This run uses the IHP SG13G2 PDK with a modified .lib file. The gates' delay, capacitance and power values were changed, so the results differ from those of the original IHP SG13G2. The other PDK files (.lef, .gds, wire RC) are unchanged.

===== src/rtl/alu_op_sequencer.sv =====
// Issues one ALU operation at a time, waits EXEC_CYCLES, captures the 64-bit result
// and returns it as one or two 32-bit beats under valid/ready.
module alu_op_sequencer #(
  parameter int EXEC_CYCLES = 1
) (
  input  logic        clock,
  input  logic        clear,
  input  logic        req_valid,
  output logic        req_ready,
  input  logic [4:0]  req_op,
  input  logic [31:0] req_a,
  input  logic [31:0] req_b,
  output logic [31:0] alu_y,
  output logic [31:0] alu_b,
  output logic [4:0]  alu_control,
  input  logic [63:0] alu_result,
  output logic        rsp_valid,
  input  logic        rsp_ready,
  output logic [31:0] rsp_data,
  output logic        rsp_last,
  output logic        rsp_err
);

  typedef enum logic [1:0] {IDLE, EXEC, SEND_LO, SEND_HI} state_t;

  localparam logic [3:0] C_CNT_INIT = 4'(EXEC_CYCLES - 1);

  state_t      r_state;
  logic [3:0]  r_cnt;
  logic [63:0] r_z;
  logic        r_two_beat;
  logic        r_err;

  logic        w_legal;
  logic        w_two_beat;

  always_comb begin
    w_legal = 1'b0;
    case (req_op)
      5'b00011, 5'b00100, 5'b00101, 5'b00110, 5'b00111,
      5'b01000, 5'b01001, 5'b01010, 5'b01011, 5'b01111,
      5'b10000, 5'b10001, 5'b10010, 5'b11111: w_legal = 1'b1;
      default:                                  w_legal = 1'b0;
    endcase
    w_two_beat = (req_op == 5'b01111) || (req_op == 5'b10000);
  end

  always_ff @(posedge clock) begin
    if (!clear) begin
      r_state     <= IDLE;
      r_cnt       <= 4'd0;
      r_z         <= 64'd0;
      r_two_beat  <= 1'b0;
      r_err       <= 1'b0;
      alu_y       <= 32'd0;
      alu_b       <= 32'd0;
      alu_control <= 5'd0;
    end else begin
      case (r_state)
        IDLE: begin
          if (req_valid) begin
            alu_y       <= req_a;
            alu_b       <= req_b;
            alu_control <= req_op;
            r_two_beat  <= w_two_beat && w_legal;
            r_err       <= !w_legal;
            r_cnt       <= C_CNT_INIT;
            r_state     <= EXEC;
          end
        end
        EXEC: begin
          // Result is sampled only on the last EXEC cycle; ALU glitches elsewhere are ignored.
          if (r_cnt == 4'd0) begin
            r_z     <= alu_result;
            r_state <= SEND_LO;
          end else begin
            r_cnt <= r_cnt - 4'd1;
          end
        end
        SEND_LO: begin
          if (rsp_ready) r_state <= r_two_beat ? SEND_HI : IDLE;
        end
        SEND_HI: begin
          if (rsp_ready) r_state <= IDLE;
        end
        default: r_state <= IDLE;
      endcase
    end
  end

  always_comb begin
    req_ready = (r_state == IDLE);
    rsp_valid = (r_state == SEND_LO) || (r_state == SEND_HI);
    rsp_data  = 32'd0;
    rsp_last  = 1'b0;
    rsp_err   = 1'b0;
    if (r_state == SEND_LO) begin
      rsp_data = r_z[31:0];
      rsp_last = !r_two_beat;
      rsp_err  = r_err;
    end else if (r_state == SEND_HI) begin
      rsp_data = r_z[63:32];
      rsp_last = 1'b1;
      rsp_err  = r_err;
    end
  end

endmodule

===== config.mk =====
export PLATFORM = ihp-sg13g2
export DESIGN_NAME = alu_op_sequencer
export DESIGN_NICKNAME = d
export VERILOG_FILES = /design/src/rtl/alu_op_sequencer.sv
export SDC_FILE = /design/constraint.sdc
export NUM_CORES = 1
export LEC_CHECK = 0
export BUFFER_PORTS_ARGS = -buffer_cell sg13g2_buf_2
export CORE_UTILIZATION = 50
export CTS_CLUSTER_DIAMETER = 30
export DETAILED_ROUTE_END_ITERATION = 12
export LIB_FILES = /design/modified/sg13g2_stdcell_typ_1p20V_25C.lib
export PLACE_DENSITY_LB_ADDON = 0.12
export SETUP_SLACK_MARGIN = 0.15
export SLEW_MARGIN = 20
export SYNTH_ARGS = -nofsm -noshare
export SYNTH_HDL_FRONTEND = slang
export SYNTH_SLANG_ARGS = --single-unit

===== constraint.sdc =====
create_clock -name clock -period 3.02 [get_ports clock]
set_input_delay 0 -clock clock [delete_from_list [all_inputs] [get_ports clock]]
set_output_delay 0 -clock clock [all_outputs]
set_load 0.05 [all_outputs]

===== ihp-sg13g2_excerpts/config.mk =====
# Excerpt of ihp-sg13g2/config.mk
# A value set with ?= is a default, which the design's own settings replace.
export DONT_USE_CELLS += \
sg13g2_lgcp_1 \
sg13g2_sighold \
sg13g2_slgcp_1 \
sg13g2_dfrbp_2
export MIN_ROUTING_LAYER    ?= Metal2
export MAX_ROUTING_LAYER    ?= Metal5

===== ihp-sg13g2_excerpts/tech.lef =====
# Excerpt of ihp-sg13g2/lef/sg13g2_tech.lef
LAYER Metal1
  TYPE ROUTING ;
  DIRECTION HORIZONTAL ;
  PITCH 0.42 ;
  WIDTH 0.16 ;
END Metal1
LAYER Metal2
  TYPE ROUTING ;
  DIRECTION VERTICAL ;
  PITCH 0.48 ;
  WIDTH 0.20 ;
END Metal2
LAYER Metal3
  TYPE ROUTING ;
  DIRECTION HORIZONTAL ;
  PITCH 0.42 ;
  WIDTH 0.20 ;
END Metal3
LAYER Metal4
  TYPE ROUTING ;
  DIRECTION VERTICAL ;
  PITCH 0.48 ;
  WIDTH 0.20 ;
END Metal4
LAYER Metal5
  TYPE ROUTING ;
  DIRECTION HORIZONTAL ;
  PITCH 0.42 ;
  WIDTH 0.20 ;
END Metal5
# Excerpt of ihp-sg13g2/lef/sg13g2_stdcell.lef
SITE CoreSite
  CLASS CORE ;
  SIZE 0.48 BY 3.78 ;
END CoreSite

===== ihp-sg13g2_excerpts/setRC.tcl =====
# Excerpt of ihp-sg13g2/setRC.tcl
# kohm/um and pF/um, for estimates until the routed wires are extracted.
set_layer_rc -layer Metal2 -resistance 2.53519E-03 -capacitance 1.69121E-04
set_layer_rc -layer Metal3 -resistance 1.54329E-03 -capacitance 1.82832E-04
set_layer_rc -layer Metal4 -resistance 6.31424E-04 -capacitance 1.66454E-04
set_layer_rc -layer Metal5 -resistance 6.84051E-04 -capacitance 8.57431E-05
set_wire_rc -signal -resistance 2.07259E-03 -capacitance 1.73072E-04
set_wire_rc -clock -resistance 2.48603E-03 -capacitance 1.44812E-04

===== ihp-sg13g2_excerpts/modified/cells.lib =====
/* modified .lib (not the original values) */
/* Excerpt of the modified library that the flow read. Cells: for some kinds of gate, the type with
   the most instances after synthesis of run 1. It also covers part of the worst setup path after
   synthesis of run 1. Delay tables are given for some arcs of that path, cut to the rows and
   columns near its slews and loads. Further tables are examples, with their first few index points
   only. Everything else is left out. */
/* /design/modified/sg13g2_stdcell_typ_1p20V_25C.lib (modified) */
library (sg13g2_stdcell_typ_1p20V_25C) {
  delay_model : table_lookup;
  capacitive_load_unit (1,pf);
  leakage_power_unit : "1pW";
  time_unit : "1ns";
  voltage_unit : "1V";
  input_threshold_pct_fall : 50;
  input_threshold_pct_rise : 50;
  nom_voltage : 1.2;
  output_threshold_pct_fall : 50;
  output_threshold_pct_rise : 50;
  slew_lower_threshold_pct_fall : 20;
  slew_lower_threshold_pct_rise : 20;
  slew_upper_threshold_pct_fall : 80;
  slew_upper_threshold_pct_rise : 80;
  power_lut_template (POWER_7x7ds1) {
    variable_1 : input_transition_time;
    variable_2 : total_output_net_capacitance;
  }
  lu_table_template (TIMING_DELAY_7x7ds1) {
    variable_1 : input_net_transition;
    variable_2 : total_output_net_capacitance;
  }
  power_lut_template (passive_POWER_7x1ds1) {
    variable_1 : input_transition_time;
  }
  cell (sg13g2_a21oi_1) {
    area : 9.072;
    cell_leakage_power : 218.651;
    pin (Y) {
      direction : "output";
      function : "!((A1*A2)+B1)";
      timing () {
        related_pin : "A1";
        timing_sense : negative_unate;
        timing_type : combinational;
        cell_rise (TIMING_DELAY_7x7ds1) {
          index_1 ("0.0186, 0.0966");
          index_2 ("0.001, 0.0234");
          values ( \
            "0.068958, 0.262693", \
            "0.106792, 0.310408" \
          );
        }
      }
      internal_power () {
        related_pin : "B1";
        rise_power (POWER_7x7ds1) {
          index_1 ("0.0186, 0.0966");
          index_2 ("0.001, 0.0234, 0.039");
          values ( \
            "0.00277802, 0.0033323, 0.00328117", \
            "0.00270439, 0.00302401, 0.00308351" \
          );
        }
      }
    }
    pin (A1) {
      direction : "input";
      capacitance : 0.00301392;
    }
    pin (A2) {
      direction : "input";
      capacitance : 0.00304949;
    }
    pin (B1) {
      direction : "input";
      capacitance : 0.00287829;
    }
  }
  cell (sg13g2_and2_1) {
    area : 9.072;
    cell_leakage_power : 194.03;
    pin (X) {
      direction : "output";
      function : "(A*B)";
      timing () {
        related_pin : "B";
        timing_sense : positive_unate;
        timing_type : combinational;
        cell_rise (TIMING_DELAY_7x7ds1) {
          index_1 ("0.3294, 0.6408");
          index_2 ("0.001, 0.0234, 0.039");
          values ( \
            "0.119546, 0.176762, 0.21079", \
            "0.152018, 0.215269, 0.248932" \
          );
        }
      }
    }
    pin (A) {
      direction : "input";
      capacitance : 0.00266969;
    }
    pin (B) {
      direction : "input";
      capacitance : 0.00266293;
    }
  }
  cell (sg13g2_buf_1) {
    area : 7.2576;
    cell_leakage_power : 173.198;
    pin (X) {
      direction : "output";
      function : "A";
      timing () {
        related_pin : "A";
        timing_sense : positive_unate;
        timing_type : combinational;
        cell_rise (TIMING_DELAY_7x7ds1) {
          index_1 ("0.0186, 0.0966, 0.174");
          index_2 ("0.0234, 0.039");
          values ( \
            "0.14645, 0.201792", \
            "0.18952, 0.244951", \
            "0.216889, 0.272216" \
          );
        }
      }
    }
    pin (A) {
      direction : "input";
      capacitance : 0.00210495;
    }
  }
  cell (sg13g2_dfrbpq_1) {
    area : 48.9888;
    cell_leakage_power : 643.25;
    pin (Q) {
      direction : "output";
      function : "IQ";
      timing () {
        related_pin : "CLK";
        timing_sense : non_unate;
        timing_type : rising_edge;
        cell_fall (TIMING_DELAY_7x7ds1) {
          index_1 ("0.0186, 0.0966, 0.174");
          index_2 ("0.0234, 0.039, 0.0648");
          values ( \
            "0.169386, 0.197422, 0.243696", \
            "0.199951, 0.228098, 0.274348", \
            "0.220407, 0.248523, 0.294758" \
          );
        }
      }
    }
    pin (CLK) {
      direction : "input";
      capacitance : 0.00285277;
      internal_power () {
        rise_power (passive_POWER_7x1ds1) {
          index_1 ("0.0186, 0.0966, 0.174");
          values ( \
            "0.0148027, 0.0142851, 0.0143204" \
          );
        }
      }
    }
    pin (D) {
      direction : "input";
      capacitance : 0.00146221;
    }
    pin (RESET_B) {
      direction : "input";
      capacitance : 0.00523926;
    }
    ff (IQ,IQN) {
      clear : "RESET_B'";
      clocked_on : "CLK";
      next_state : "D";
    }
  }
  cell (sg13g2_inv_1) {
    area : 5.4432;
    cell_leakage_power : 132.937;
    pin (Y) {
      direction : "output";
      function : "!(A)";
      timing () {
        related_pin : "A";
        timing_sense : negative_unate;
        timing_type : combinational;
        cell_rise (TIMING_DELAY_7x7ds1) {
          index_1 ("0.0186, 0.0966");
          index_2 ("0.001, 0.0234, 0.039");
          values ( \
            "0.0236494, 0.0976314, 0.147358", \
            "0.0458084, 0.146486, 0.198193" \
          );
        }
      }
    }
    pin (A) {
      direction : "input";
      capacitance : 0.00240866;
    }
  }
  cell (sg13g2_nand2_1) {
    area : 7.2576;
    cell_leakage_power : 186.865;
    pin (Y) {
      direction : "output";
      function : "!(A*B)";
      timing () {
        related_pin : "B";
        timing_sense : negative_unate;
        timing_type : combinational;
        cell_fall (TIMING_DELAY_7x7ds1) {
          index_1 ("0.0966, 0.174, 0.3294");
          index_2 ("0.001, 0.0234");
          values ( \
            "0.0579036, 0.160108", \
            "0.0717521, 0.190468", \
            "0.0895631, 0.240158" \
          );
        }
      }
      internal_power () {
        related_pin : "B";
        rise_power (POWER_7x7ds1) {
          index_1 ("0.0186, 0.0966, 0.174");
          index_2 ("0.001, 0.0234, 0.039");
          values ( \
            "0.00260868, 0.00280599, 0.00277299", \
            "0.00240467, 0.00262394, 0.00263089", \
            "0.00256025, 0.00254147, 0.0025911" \
          );
        }
      }
    }
    pin (A) {
      direction : "input";
      capacitance : 0.00303023;
    }
    pin (B) {
      direction : "input";
      capacitance : 0.00312703;
    }
  }
  cell (sg13g2_nor2_1) {
    area : 7.2576;
    cell_leakage_power : 113.605;
    pin (Y) {
      direction : "output";
      function : "!(A+B)";
      timing () {
        related_pin : "A";
        timing_sense : negative_unate;
        timing_type : combinational;
        cell_rise (TIMING_DELAY_7x7ds1) {
          index_1 ("0.0186, 0.0966");
          index_2 ("0.039, 0.0648, 0.108");
          values ( \
            "0.346759, 0.54236, 0.869986", \
            "0.38824, 0.584633, 0.912672" \
          );
        }
      }
    }
    pin (A) {
      direction : "input";
      capacitance : 0.00301027;
    }
    pin (B) {
      direction : "input";
      capacitance : 0.00288987;
    }
  }
  cell (sg13g2_o21ai_1) {
    area : 9.072;
    cell_leakage_power : 240.616;
    pin (Y) {
      direction : "output";
      function : "!((A1+A2)*B1)";
      timing () {
        related_pin : "A1";
        timing_sense : negative_unate;
        timing_type : combinational;
        cell_rise (TIMING_DELAY_7x7ds1) {
          index_1 ("0.0186, 0.0966");
          index_2 ("0.001, 0.0234");
          values ( \
            "0.0648363, 0.216918", \
            "0.0924879, 0.248351" \
          );
        }
      }
    }
    pin (A1) {
      direction : "input";
      capacitance : 0.00397843;
    }
    pin (A2) {
      direction : "input";
      capacitance : 0.00394191;
    }
    pin (B1) {
      direction : "input";
      capacitance : 0.00378736;
    }
  }
  cell (sg13g2_or2_1) {
    area : 9.072;
    cell_leakage_power : 151.661;
    pin (X) {
      direction : "output";
      function : "(A+B)";
      timing () {
        related_pin : "A";
        timing_sense : positive_unate;
        timing_type : combinational;
        cell_rise (TIMING_DELAY_7x7ds1) {
          index_1 ("0.0186, 0.0966");
          index_2 ("0.001, 0.0234");
          values ( \
            "0.0484754, 0.105213", \
            "0.0804361, 0.137624" \
          );
        }
      }
    }
    pin (A) {
      direction : "input";
      capacitance : 0.00237;
    }
    pin (B) {
      direction : "input";
      capacitance : 0.00220524;
    }
  }
  cell (sg13g2_tiehi) {
    area : 7.2576;
    cell_leakage_power : 77.8086;
    pin (L_HI) {
      direction : "output";
      function : "1";
    }
  }
  cell (sg13g2_xnor2_1) {
    area : 14.5152;
    cell_leakage_power : 426.54;
    pin (Y) {
      direction : "output";
      function : "!(A^B)";
      timing () {
        related_pin : "A";
        timing_sense : non_unate;
        timing_type : combinational;
        cell_rise (TIMING_DELAY_7x7ds1) {
          index_1 ("0.0186, 0.0966");
          index_2 ("0.001, 0.0234");
          values ( \
            "0.0489565, 0.167773", \
            "0.073744, 0.196725" \
          );
        }
      }
    }
    pin (A) {
      direction : "input";
      capacitance : 0.0059591;
    }
    pin (B) {
      direction : "input";
      capacitance : 0.00539361;
    }
  }
}

Results with the modified .lib:
Use of the excerpt's cells after synthesis of run 1
{"cell": "nand2_1", "n": 239, "total_area_um2": 1734.6}
{"cell": "a21oi_1", "n": 169, "total_area_um2": 1533.2}
{"cell": "dfrbpq_1", "n": 141, "total_area_um2": 6907.4}
{"cell": "buf_1", "n": 42, "total_area_um2": 304.8}
{"cell": "nor2_1", "n": 11, "total_area_um2": 79.8}
{"cell": "o21ai_1", "n": 5, "total_area_um2": 45.4}
{"cell": "inv_1", "n": 4, "total_area_um2": 21.8}
{"cell": "and2_1", "n": 2, "total_area_um2": 18.1}
{"cell": "xnor2_1", "n": 1, "total_area_um2": 14.5}
{"cell": "or2_1", "n": 1, "total_area_um2": 9.1}
{"cell": "tiehi", "n": 1, "total_area_um2": 7.3}
{"cell": "other types (13)", "n": 130, "total_area_um2": 1235.5}
{"cell": "all cells", "n": 746, "total_area_um2": 11911.5}

Slew, load and delay along the worst setup path after synthesis of run 1
No wires, ideal clock.
{"block": "synth_path_start", "path_kind": "reg-to-reg", "launch_clk_at_ns": 0.0000}
{"cell": "dfrbpq_1", "arc": "CLK->Q", "edge_in_out": "rise->fall", "in_slew_ns": 0.0000, "fanout": 2, "output_load_pF": 0.0524, "cell_delay_ns": 0.2141}
{"cell": "buf_2", "arc": "A->X", "edge_in_out": "fall->fall", "in_slew_ns": 0.1337, "fanout": 9, "output_load_pF": 0.0291, "cell_delay_ns": 0.1878}
{"cell": "nor2_1", "arc": "A->Y", "edge_in_out": "fall->rise", "in_slew_ns": 0.0750, "fanout": 3, "output_load_pF": 0.0560, "cell_delay_ns": 0.5058}
{"cell": "and2_1", "arc": "B->X", "edge_in_out": "rise->rise", "in_slew_ns": 0.6189, "fanout": 1, "output_load_pF": 0.0025, "cell_delay_ns": 0.1539}
{"cell": "buf_2", "arc": "A->X", "edge_in_out": "rise->rise", "in_slew_ns": 0.0318, "fanout": 8, "output_load_pF": 0.0183, "cell_delay_ns": 0.1130}
{"cell": "buf_1", "arc": "A->X", "edge_in_out": "rise->rise", "in_slew_ns": 0.0623, "fanout": 10, "output_load_pF": 0.0334, "cell_delay_ns": 0.2062}
{"cell": "nand2_1", "arc": "B->Y", "edge_in_out": "rise->fall", "in_slew_ns": 0.1832, "fanout": 1, "output_load_pF": 0.0030, "cell_delay_ns": 0.0838}
{"cell": "a21oi_1", "arc": "A1->Y", "edge_in_out": "fall->rise", "in_slew_ns": 0.0483, "fanout": 1, "output_load_pF": 0.0014, "cell_delay_ns": 0.0874}
{"block": "synth_capture", "t_arrival_ns": 1.5520, "t_required_ns": 2.9094, "setup_slack_ns": 1.3574}

Results with the modified .lib:
==> impl_metrics.tcl, run 1 <==
set metrics [dict create \
    nWellTaps 0 \
    startpoint_type "flop" \
    path_clk_slew_ps 30 \
    finalCritPeriodShare_pct 80.8 \
    clk_latency_ps 470 \
    synth_flop_cell "dfrbpq_1" \
    syn_avg_cell_area_um2 16.0 \
    dieArea_um2 35900 \
    antennaDiodeCount 0 \
    final.setup_skew_ps 4.74 \
    cap_viol_max_count 0 \
    timing.final.crit_period_ps 2440 \
    port_buffers 241 \
    violations "fanout limit" \
    relSlewSlack_pct 83.6 \
    cts-root-buf "buf_8" \
    routed_wl_mm 32.7 \
    track_usage_pct 12.0 \
    cts_buffers 49 \
    hold_viol 0 \
    ir_worst_vdd_mv 6.20 \
    cts_resized 0 \
    row_count 40 \
    die_x_um 189 \
    core_um2 23300 \
    nNetsFinal 1478 \
    worst_pin_slew_ps 411 \
    syn_inst 746 \
    required_ps 3020 \
    grt_max_degree 17 \
    drcViolationCount 0 \
    r2r_slack_ps 1100 \
    yosysTopAreaCellShare_pct 58.0 \
    cp_cell_sequence "buf_1 > buf_1 > buf_1 > buf_1 > buf_1 > buf_1 > nand2_1 > a21oi_1 > buf_2" \
    multi_input_area_um2 4510 \
    via_count 7019 \
    h-tree-depth 5 \
    grt_pass1_wl_mm 49.4 \
    viasPerCell 5.19 \
    path_common_cell "buf_1" \
    tritoncts_num_sinks 141 \
    p_total_mw 7.62 \
    grt-ovfl-total 0 \
    finalWeightedCongestion 0.579 \
    max_freq_mhz 410 \
    tritoncts "done" \
    post_synth_instance_area_um2 11900 \
    finalSetupViolCount 0 \
    critPathArrivalTime_ps 2440 \
    path_max_fanout 8 \
    antenna_found_initial 0 \
    die_h_um 189 \
    synth.top_cells.by_area "dfrbpq_1, nand2_1, a21oi_1" \
    drv_fanout 1 \
    slew_viol_final 0 \
    ant_nets 0 \
    dp_hpwl_mm 21.7 \
    regArea_um2 6910 \
    cp-end-kind "output pin" \
    wl_per_cell_um 24.2 \
    ys_top_cells_by_count "nand2_1, a21oi_1, dfrbpq_1, nand2b_1, buf_1" \
    grt_pass1_vias 7118 \
    rsz0062_at_grt "false" \
    slowest_delay_ps 240 \
    hold_class "in -> reg" \
    crit_type "reg -> out" \
    ys_seq_area_share_pct 58.0 \
    yosysTopAreaCell "dfrbpq_1" \
    drt_iter0_drc 389 \
    cts_buffer_depth 3 \
    crit_buf_inv 7 \
    synth_cell_types 24 \
    ys_warn_count 1 \
    io_pins 242 \
    start_util_pct 51.1 \
    p_leak_nw 648 \
    drt-pass1-iter-count 4 \
    post-route-util_pct 82.5 \
    yosysMostFrequentCell "nand2_1" \
    area_delta_synth_final_pct 61.3 \
    synth-seq-cells 141 \
    setup_tns_ps 0 \
    nFillCells 844 \
    cp_slowest_cell "buf_1" \
    powerDensity_nw_per_um2 397 \
    cp_top_family "buffers and inverters" \
    drive_gt1_share_pct 22.6 \
    status "finished with violations" \
]
-- path summary, 6_finish.rpt --
kind | from | endpoint | cells past startpoint
max | r_state[0] | rsp_data[17] | 9
min | alu_result[58] | r_z[58] | 4
max reg2reg | r_state[1] | r_z[50] | 7
min reg2reg | r_cnt[3] | r_cnt[3] | 2
-- sequential cells by signal (all words and copies together), names as in the netlist --
name         count
r_state          2
r_z             64
alu_y           32
alu_b           32
r_cnt            4
r_two_beat       1
alu_control      5
r_err            1
-- power breakdown --
group | total [mW] | switching, mW | internal, mW
sequential | 3.70 | 0.0556 | 3.65
combinational | 0.945 | 0.468 | 0.477
clock | 2.98 | 0.665 | 2.31
-- final cells by class --
type / count / area share (%)
clock buffers: 62 / 8.81
inverters: 4 / 0.113
repair buffers: 462 / 26.3
tie cells: 141 / 5.33
flip-flops and latches: 141 / 36.0
multi-input cells: 542 / 23.5
-- per-stage QoR --
stage          hold WS [ps]  cell area (µm²)  worst slack (ps)  std cells
2_1_floorplan          88.2            12900              1360        886
3_3_place_gp            202            15200              1200       1151
3_5_place_dp            207            15200              1140       1151
4_1_cts                 187            19200               624       1352
5_1_grt                 190            19200               355       1352
6_report                218            19200               580       1352
-- tightest hold or removal path, delay by kind of cell --
family / cells / cell delay (ps)
buffers and inverters: 2 / 550
AOI/OAI and AO/OA: 1 / 70
and+or+nand+nor: 1 / 30
-- metal layers --
| layer | wire length (µm) | GRT usage, % | vias up |
|---|---|---|---|
| Metal1 | - | - | 3609 |
| Metal2 | 18600 | 32.6 | 3235 |
| Metal3 | 12900 | 16.9 | 175 |
| Metal4 | 1240 | 0.509 | 0 |
| Metal5 | 0 | 0 | - |
-- repair_timing --
| action | CTS | global route |
|---|---|---|
| setup buffers | 0 | 0 |
| endpoints found under the hold margin | 140 | 0 |
| hold buffers | 139 | 0 |
-- cell usage in the layout (no fill, tap or decap) --
| cell | count |
|---|---|
| nor2_1 | 11 |
| dlygate4sd3_1 | 139 |
| o21ai_1 | 5 |
| nand3_1 | 2 |
| nor4_2 | 1 |
| nand2b_2 | 1 |
| nand2_1 | 239 |
| buf_16 | 16 |
| dfrbpq_1 | 141 |
| nand4_1 | 2 |
| a22oi_1 | 2 |
| nor2b_1 | 2 |
| nand2b_1 | 98 |
| buf_1 | 81 |
| nor3_1 | 2 |
| and3_1 | 1 |
| tiehi | 141 |
| a221oi_1 | 1 |
| xnor2_1 | 1 |
| buf_8 | 33 |
| buf_2 | 242 |
| a21oi_1 | 169 |
| inv_1 | 4 |
| and2_1 | 2 |
| or2_1 | 1 |
| buf_4 | 13 |
| a21o_1 | 2 |
-- cell families after synthesis --
kind of cell | Yosys count | share of synthesized area, %
buf+inv | 62 | 4.08
simple gates | 362 | 24.0
xor+xnor | 1 | 0.122
other cells | 1 | 0.0609
compound gates | 179 | 13.8
flops | 141 | 58.0
Note: power is estimated with default switching activity, not from simulation.
==> run 2, diff against run 1 <==
- CORE_UTILIZATION: 50 -> 46
- clock period: 3.02 -> 2.2 ns (I/O delays scaled with it)
Results with the modified .lib:
==> run 2 against run 1 <==
Against the previous run:
- the run still ends with fanout limit unresolved
- sequential share of layout area is 0.19 points lower
- total power is 37% higher
- global-route usage is 1.4 points lower
- die area is 7.1% higher
- clock power is 37% higher
- clock skew is 1.3 ps higher
- critical path depth is 1 lower
- via count is 3.4% lower
- hold slack worse by 5.7 ps
- combinational power is 38% higher
- sequential cell count stayed put
- register-to-register slack worse by 600 ps
- largest cell class unchanged
- highest routed layer is now Metal5
==> impl_metrics.tcl, run 2 (synthesis gave the netlist of run 1 again) <==
set metrics [dict create \
    status "finished with violations" \
    violations "fanout limit" \
    ir_worst_vdd_mv 8.37 \
    timing.rr.start "r_state[0]" \
    hold_viol 0 \
    start_util_pct 46.8 \
    nWellTaps 0 \
    worstHoldEndpoint "r_z[6]" \
    reg_top3 "r_z: 64 flops, alu_b: 32 flops, alu_y: 32 flops" \
    max_freq_mhz 524 \
    tritoncts_num_sinks 141 \
    fin_cells 1357 \
    required_ps 2200 \
    finalCritPeriodShare_pct 86.7 \
    reg2regPathDepth 7 \
    p_leak_nw 811 \
    grt_pass1_wl_mm 47.1 \
    dieArea_um2 38400 \
    dp.cells 1156 \
    timing.final.crit_period_ps 1910 \
    cp_cell_sequence "buf_8 > buf_2 > buf_4 > buf_2 > buf_4 > nand2_1 > a21oi_1 > buf_4" \
    cp_slowest_cell "dfrbpq_1" \
    clk_latency_ps 470 \
    regArea_um2 6910 \
    slew_viol_final 0 \
    grt_max_degree 17 \
    wl_metal3_mm 12.7 \
    nFillCells 1062 \
    crit_type "reg -> out" \
    dr_wl_metal4_um 876 \
    cp_top_family "buffers and inverters" \
    die_h_um 196 \
    relSlewSlack_pct 86.2 \
    reg2reg_to "r_z[39]" \
    finalSetupViolCount 0 \
    cts_buffers 49 \
    viasPerCell 4.99 \
    critPathLaunch "r_state[0]" \
    startpoint_type "flop" \
    drive_gt1_share_pct 23.1 \
    antenna_found_initial 0 \
    routed_wl_mm 31.0 \
    rsz0062_at_grt "false" \
    die_x_um 196 \
    cts_buffer_depth 3 \
    via_count 6778 \
    drt-pass1-iter-count 4 \
    tritoncts "done" \
    finish.instance_area_um2 19300 \
    hold_class "in -> reg" \
    drv_fanout 1 \
    hold_start "alu_result[6]" \
    p_total_mw 10.5 \
    finalWeightedCongestion 0.568 \
    largest_reg_flops 64 \
    final.setup_skew_ps 6.04 \
    final_cell_mix "buf_2, nand2_1, a21oi_1" \
    port_buffers 241 \
    cp-end-kind "output pin" \
    wl_per_cell_um 22.8 \
    drt_iter0_drc 395 \
    antennaDiodeCount 0 \
    crit_buf_inv 6 \
    drcViolationCount 0 \
    dp_worst_setup_slack_ps 493 \
    min_path_cells 4 \
    cap_viol_max_count 0 \
    top_register "r_z" \
    cts_setup_buffers 0 \
    path_clk_slew_ps 30 \
    multi_input_area_um2 4520 \
    dp_hpwl_mm 22.1 \
    worst_pin_slew_ps 347 \
    layout_commonest_cell "buf_2" \
    path_common_cell "buf_4" \
    setup_ws_ps 292 \
    h-tree-depth 5 \
    ant_nets 0 \
    grt-ovfl-total 0 \
    nNetsFinal 1483 \
    setup_tns_ps 0 \
    slowest_delay_ps 220 \
    powerDensity_nw_per_um2 542 \
    core_um2 25500 \
    grt_pass1_vias 6910 \
    path_max_fanout 8 \
    area_delta_synth_final_pct 62.1 \
    post_dp_cell_area_um2 15300 \
    row_count 42 \
    cts-root-buf "buf_8" \
    r2r_slack_ps 500 \
    track_usage_pct 10.6 \
    io_pins 242 \
    wl_metal2_mm 17.4 \
    critPathArrivalTime_ps 1910 \
]
-- run 2: cell types whose count changed in the layout (fill, tap and decap cells not counted), sizes merged --
cell  change
buf       +5
-- run 2: worst register-to-register path, delay by kind of cell (launching register included) --
kind,cells,stage delay [ps]
flip-flops,1,220
AO/OA/AOI/OAI,1,120
AND/OR/NAND/NOR,3,550
buffers and inverters,3,700
-- run 2: worst max path at each step --
stage | to | slack, ps | cells after the start
final | rsp_data[28] | 290 | 8
after global routing | rsp_data[25] | 140 | 8
after CTS | rsp_data[28] | 170 | 8
after detailed placement | rsp_data[28] | 490 | 8
after global placement | rsp_data[28] | 580 | 8
after floorplan | alu_b[0] | 540 | 7
-- run 2: repair_timing --
action                                  4_1_cts  5_1_grt
resized for setup                             4        9
cloned                                        0        0
hold buffers                                139        0
endpoints found under the hold margin       140        0
endpoints found under the setup margin        4        4
-- run 2: routing by layer --
layer   GRT usage [%]  part of all wire, %  up-vias
Metal1              -                    -     3614
Metal2           28.2                   56     3024
Metal3           15.5                   41      138
Metal4          0.313                  2.8        2
Metal5              0               0.0032        -
-- run 2: metrics by stage --
step	hold slack, ps	util, %
2_1_floorplan	88.2	-
3_3_place_gp	202	60.1
3_5_place_dp	207	60.1
4_1_cts	181	75.7
5_1_grt	192	75.9
6_report	212	75.9
-- run 2: layout make-up --
cell class	count	share of cell area, %
inverter	4	0.113
timing repair buffer	467	26.7
tie	141	5.30
sequential	141	35.8
clock buffer	62	8.77
multi-input combinational	542	23.4
-- run 2: power breakdown --
group | switching (mW) | total (mW) | internal (mW)
Sequential | 0.0749 | 5.08 | 5.00
Combinational | 0.628 | 1.30 | 0.667
Clock | 0.915 | 4.09 | 3.18
==> run 3, diff against run 2 <==
--- a/config.mk
+++ b/config.mk
@@ -7,4 +7,5 @@
 export LEC_CHECK = 0
+export ABC_AREA = 1
 export BUFFER_PORTS_ARGS = -buffer_cell sg13g2_buf_2
-export CORE_UTILIZATION = 46
+export CORE_UTILIZATION = 40
 export CTS_CLUSTER_DIAMETER = 30
==> constraint.sdc (replaced) <==
create_clock -name clock -period 2.2 [get_ports clock]
set_input_delay 0.44 -clock clock [delete_from_list [all_inputs] [get_ports clock]]
set_output_delay 0.44 -clock clock [all_outputs]
set_load 0.05 [all_outputs]
Results with the modified .lib:
==> run 3 against run 2 <==
Against the previous run:
- the run still ends with fanout limit unresolved
- die area increased by 17%
- total power increased by 35%
- register-to-register slack improved by 30 ps
- sequential cell count unchanged
- cell area fell by 8.4%
- largest cell class unchanged
- sequential share of layout area rose by 3.3 points
- setup slack worse by 8.3 ps
- hold slack worse by 26 ps
- sequential power is 30% higher
- non-clock buffer count is 135 lower
==> impl_metrics.tcl, run 3 <==
set metrics [dict create \
    via_count 5949 \
    final.setup_skew_ps 9.14 \
    slew_viol_final 0 \
    final_cell_mix "buf_2, tiehi, dfrbpq_1" \
    powerDensity_nw_per_um2 800 \
    io_pins 242 \
    setup_ws_ps 283 \
    dp_hpwl_mm 22.2 \
    tritoncts "done" \
    antennaDiodeCount 0 \
    critPathArrivalTime_ps 1480 \
    grt_pass1_wl_mm 41.5 \
    finalCritPeriodShare_pct 87.1 \
    required_ps 1760 \
    tritoncts_num_sinks 141 \
    yosysTopAreaCellShare_pct 54.9 \
    dieArea_um2 45100 \
    path_common_cell "buf_4" \
    rsz0062_at_grt "false" \
    drive_gt1_share_pct 26.6 \
    cts_buffer_depth 3 \
    track_usage_pct 8.08 \
    grt-ovfl-total 0 \
    syn_avg_cell_area_um2 16.5 \
    hold_start "alu_result[21]" \
    reg_top3 "r_z: 64 flops, alu_b: 32 flops, alu_y: 32 flops" \
    cts_buffers 49 \
    yosysMostFrequentCell "dfrbpq_1" \
    synth-seq-cells 141 \
    startpoint_type "flop" \
    layout_commonest_cell "buf_2" \
    row_count 46 \
    critPathLaunch "r_state[0]" \
    grt_pass1_vias 6234 \
    relSlewSlack_pct 88.1 \
    nFillCells 1741 \
    port_buffers 241 \
    cts-root-buf "buf_8" \
    cp_slowest_cell "buf_4" \
    finalWeightedCongestion 0.559 \
    cp_cell_sequence "nand2_2 > buf_4 > buf_4 > o21ai_1 > buf_4" \
    synth_flop_cell "dfrbpq_1" \
    post_synth_instance_area_um2 12600 \
    max_freq_mhz 522 \
    status "finished with violations" \
    drt_iter0_drc 220 \
    die_x_um 212 \
    area_delta_synth_final_pct 40.7 \
    synth_cell_types 23 \
    viasPerCell 4.79 \
    largest_reg_flops 64 \
    regArea_um2 6910 \
    yosysTopAreaCell "dfrbpq_1" \
    dp.cells 1171 \
    wl_per_cell_um 22.4 \
    multi_input_area_um2 4230 \
    hold_class "in -> reg" \
    violations "fanout limit" \
    path_max_fanout 8 \
    antenna_found_initial 0 \
    timing.final.crit_period_ps 1920 \
    dp_worst_setup_slack_ps 414 \
    drt-pass1-iter-count 4 \
    nWellTaps 0 \
    timing.rr.start "r_state[1]" \
    p_leak_nw 1300 \
    worst_pin_slew_ps 299 \
    drcViolationCount 0 \
    crit_type "reg -> out" \
    finalSetupViolCount 0 \
    fin_cells 1243 \
    start_util_pct 41.0 \
    post-route-util_pct 57.6 \
    ys_top_cells_by_count "dfrbpq_1, inv_1, o21ai_1, nand2b_1, nand2_1" \
    slowest_delay_ps 210 \
    setup_tns_ps 0 \
    synth.top_cells.by_area "dfrbpq_1, o21ai_1, nand2b_1" \
    routed_wl_mm 27.9 \
    ys_warn_count 1 \
    hold_viol 0 \
    nNetsFinal 1369 \
    path_clk_slew_ps 40 \
    cp-end-kind "output pin" \
    ant_nets 0 \
    drv_fanout 1 \
    ir_worst_vdd_mv 8.15 \
    core_um2 30700 \
    cap_viol_max_count 0 \
    ys_seq_area_share_pct 54.9 \
    die_h_um 212 \
    clk_latency_ps 480 \
    h-tree-depth 5 \
    syn_inst 762 \
    grt_max_degree 17 \
    top_register "r_z" \
    hold_buffers 0 \
]
## run 3: report_power, final
part | internal, mW | switching [mW]
combinational | 1.41 | 2.05
clock | 3.18 | 0.905
sequential | 6.37 | 0.237
## run 3: what timing repair did
item / in CTS / in global routing
pin swaps: 1 / 1
gates cloned: 0 / 0
endpoints found under the setup margin: 25 / 30
gates resized for setup: 22 / 28
setup buffers: 3 / 7
## run 3: layout make-up
type / instances / share of cell area [%]
Sequential cell: 141 / 39.0
Multi-Input combinational cell: 455 / 23.9
Timing Repair Buffer: 332 / 18.1
Clock buffer: 62 / 9.57
Tie cell: 141 / 5.78
Inverter: 112 / 3.59
## run 3: stage by stage
step | power, mW | area, µm² | hold WS [ps]
2_1_floorplan | 9.31 | 13600 | 233
3_3_place_gp | 9.95 | 15600 | 246
3_5_place_dp | 9.98 | 15600 | 252
4_1_cts | 14.2 | 17500 | 157
5_1_grt | 14.7 | 17700 | 146
6_report | 14.2 | 17700 | 186
## run 3: critical path: cells and delay by family, from the launching register on
kind | cells | cell delay [ps]
AOI/OAI and AO/OA | 1 | 120
buffers and inverters | 3 | 540
DFF | 1 | 190
and+or+nand+nor | 1 | 150
## run 3: cells by family (layout without fill, tap and decap cells)
| group | count (synthesis) | in the layout | synth area share, % |
|---|---|---|---|
| buf+inv | 165 | 506 | 11.4 |
| compound gates | 174 | 174 | 12.5 |
| xor+xnor | 1 | 1 | 0.115 |
| other cells | 1 | 141 | 0.0577 |
| flops | 141 | 141 | 54.9 |
| simple gates | 280 | 280 | 20.9 |
## run 3: worst paths after layout
kind	endpoint	cells after the start	slack, ps
max	rsp_data[8]	5	280
min	r_z[21]	3	190
max reg2reg	r_z[10]	8	530
min reg2reg	r_cnt[3]	2	260
## run 3: routing by layer
| layer | vias up | routed length (µm) | track usage, % |
|---|---|---|---|
| Metal1 | 3346 | - | - |
| Metal2 | 2546 | 15300 | 19.9 |
| Metal3 | 57 | 12300 | 13.1 |
| Metal4 | 0 | 243 | 0 |
| Metal5 | - | 0 | 0 |
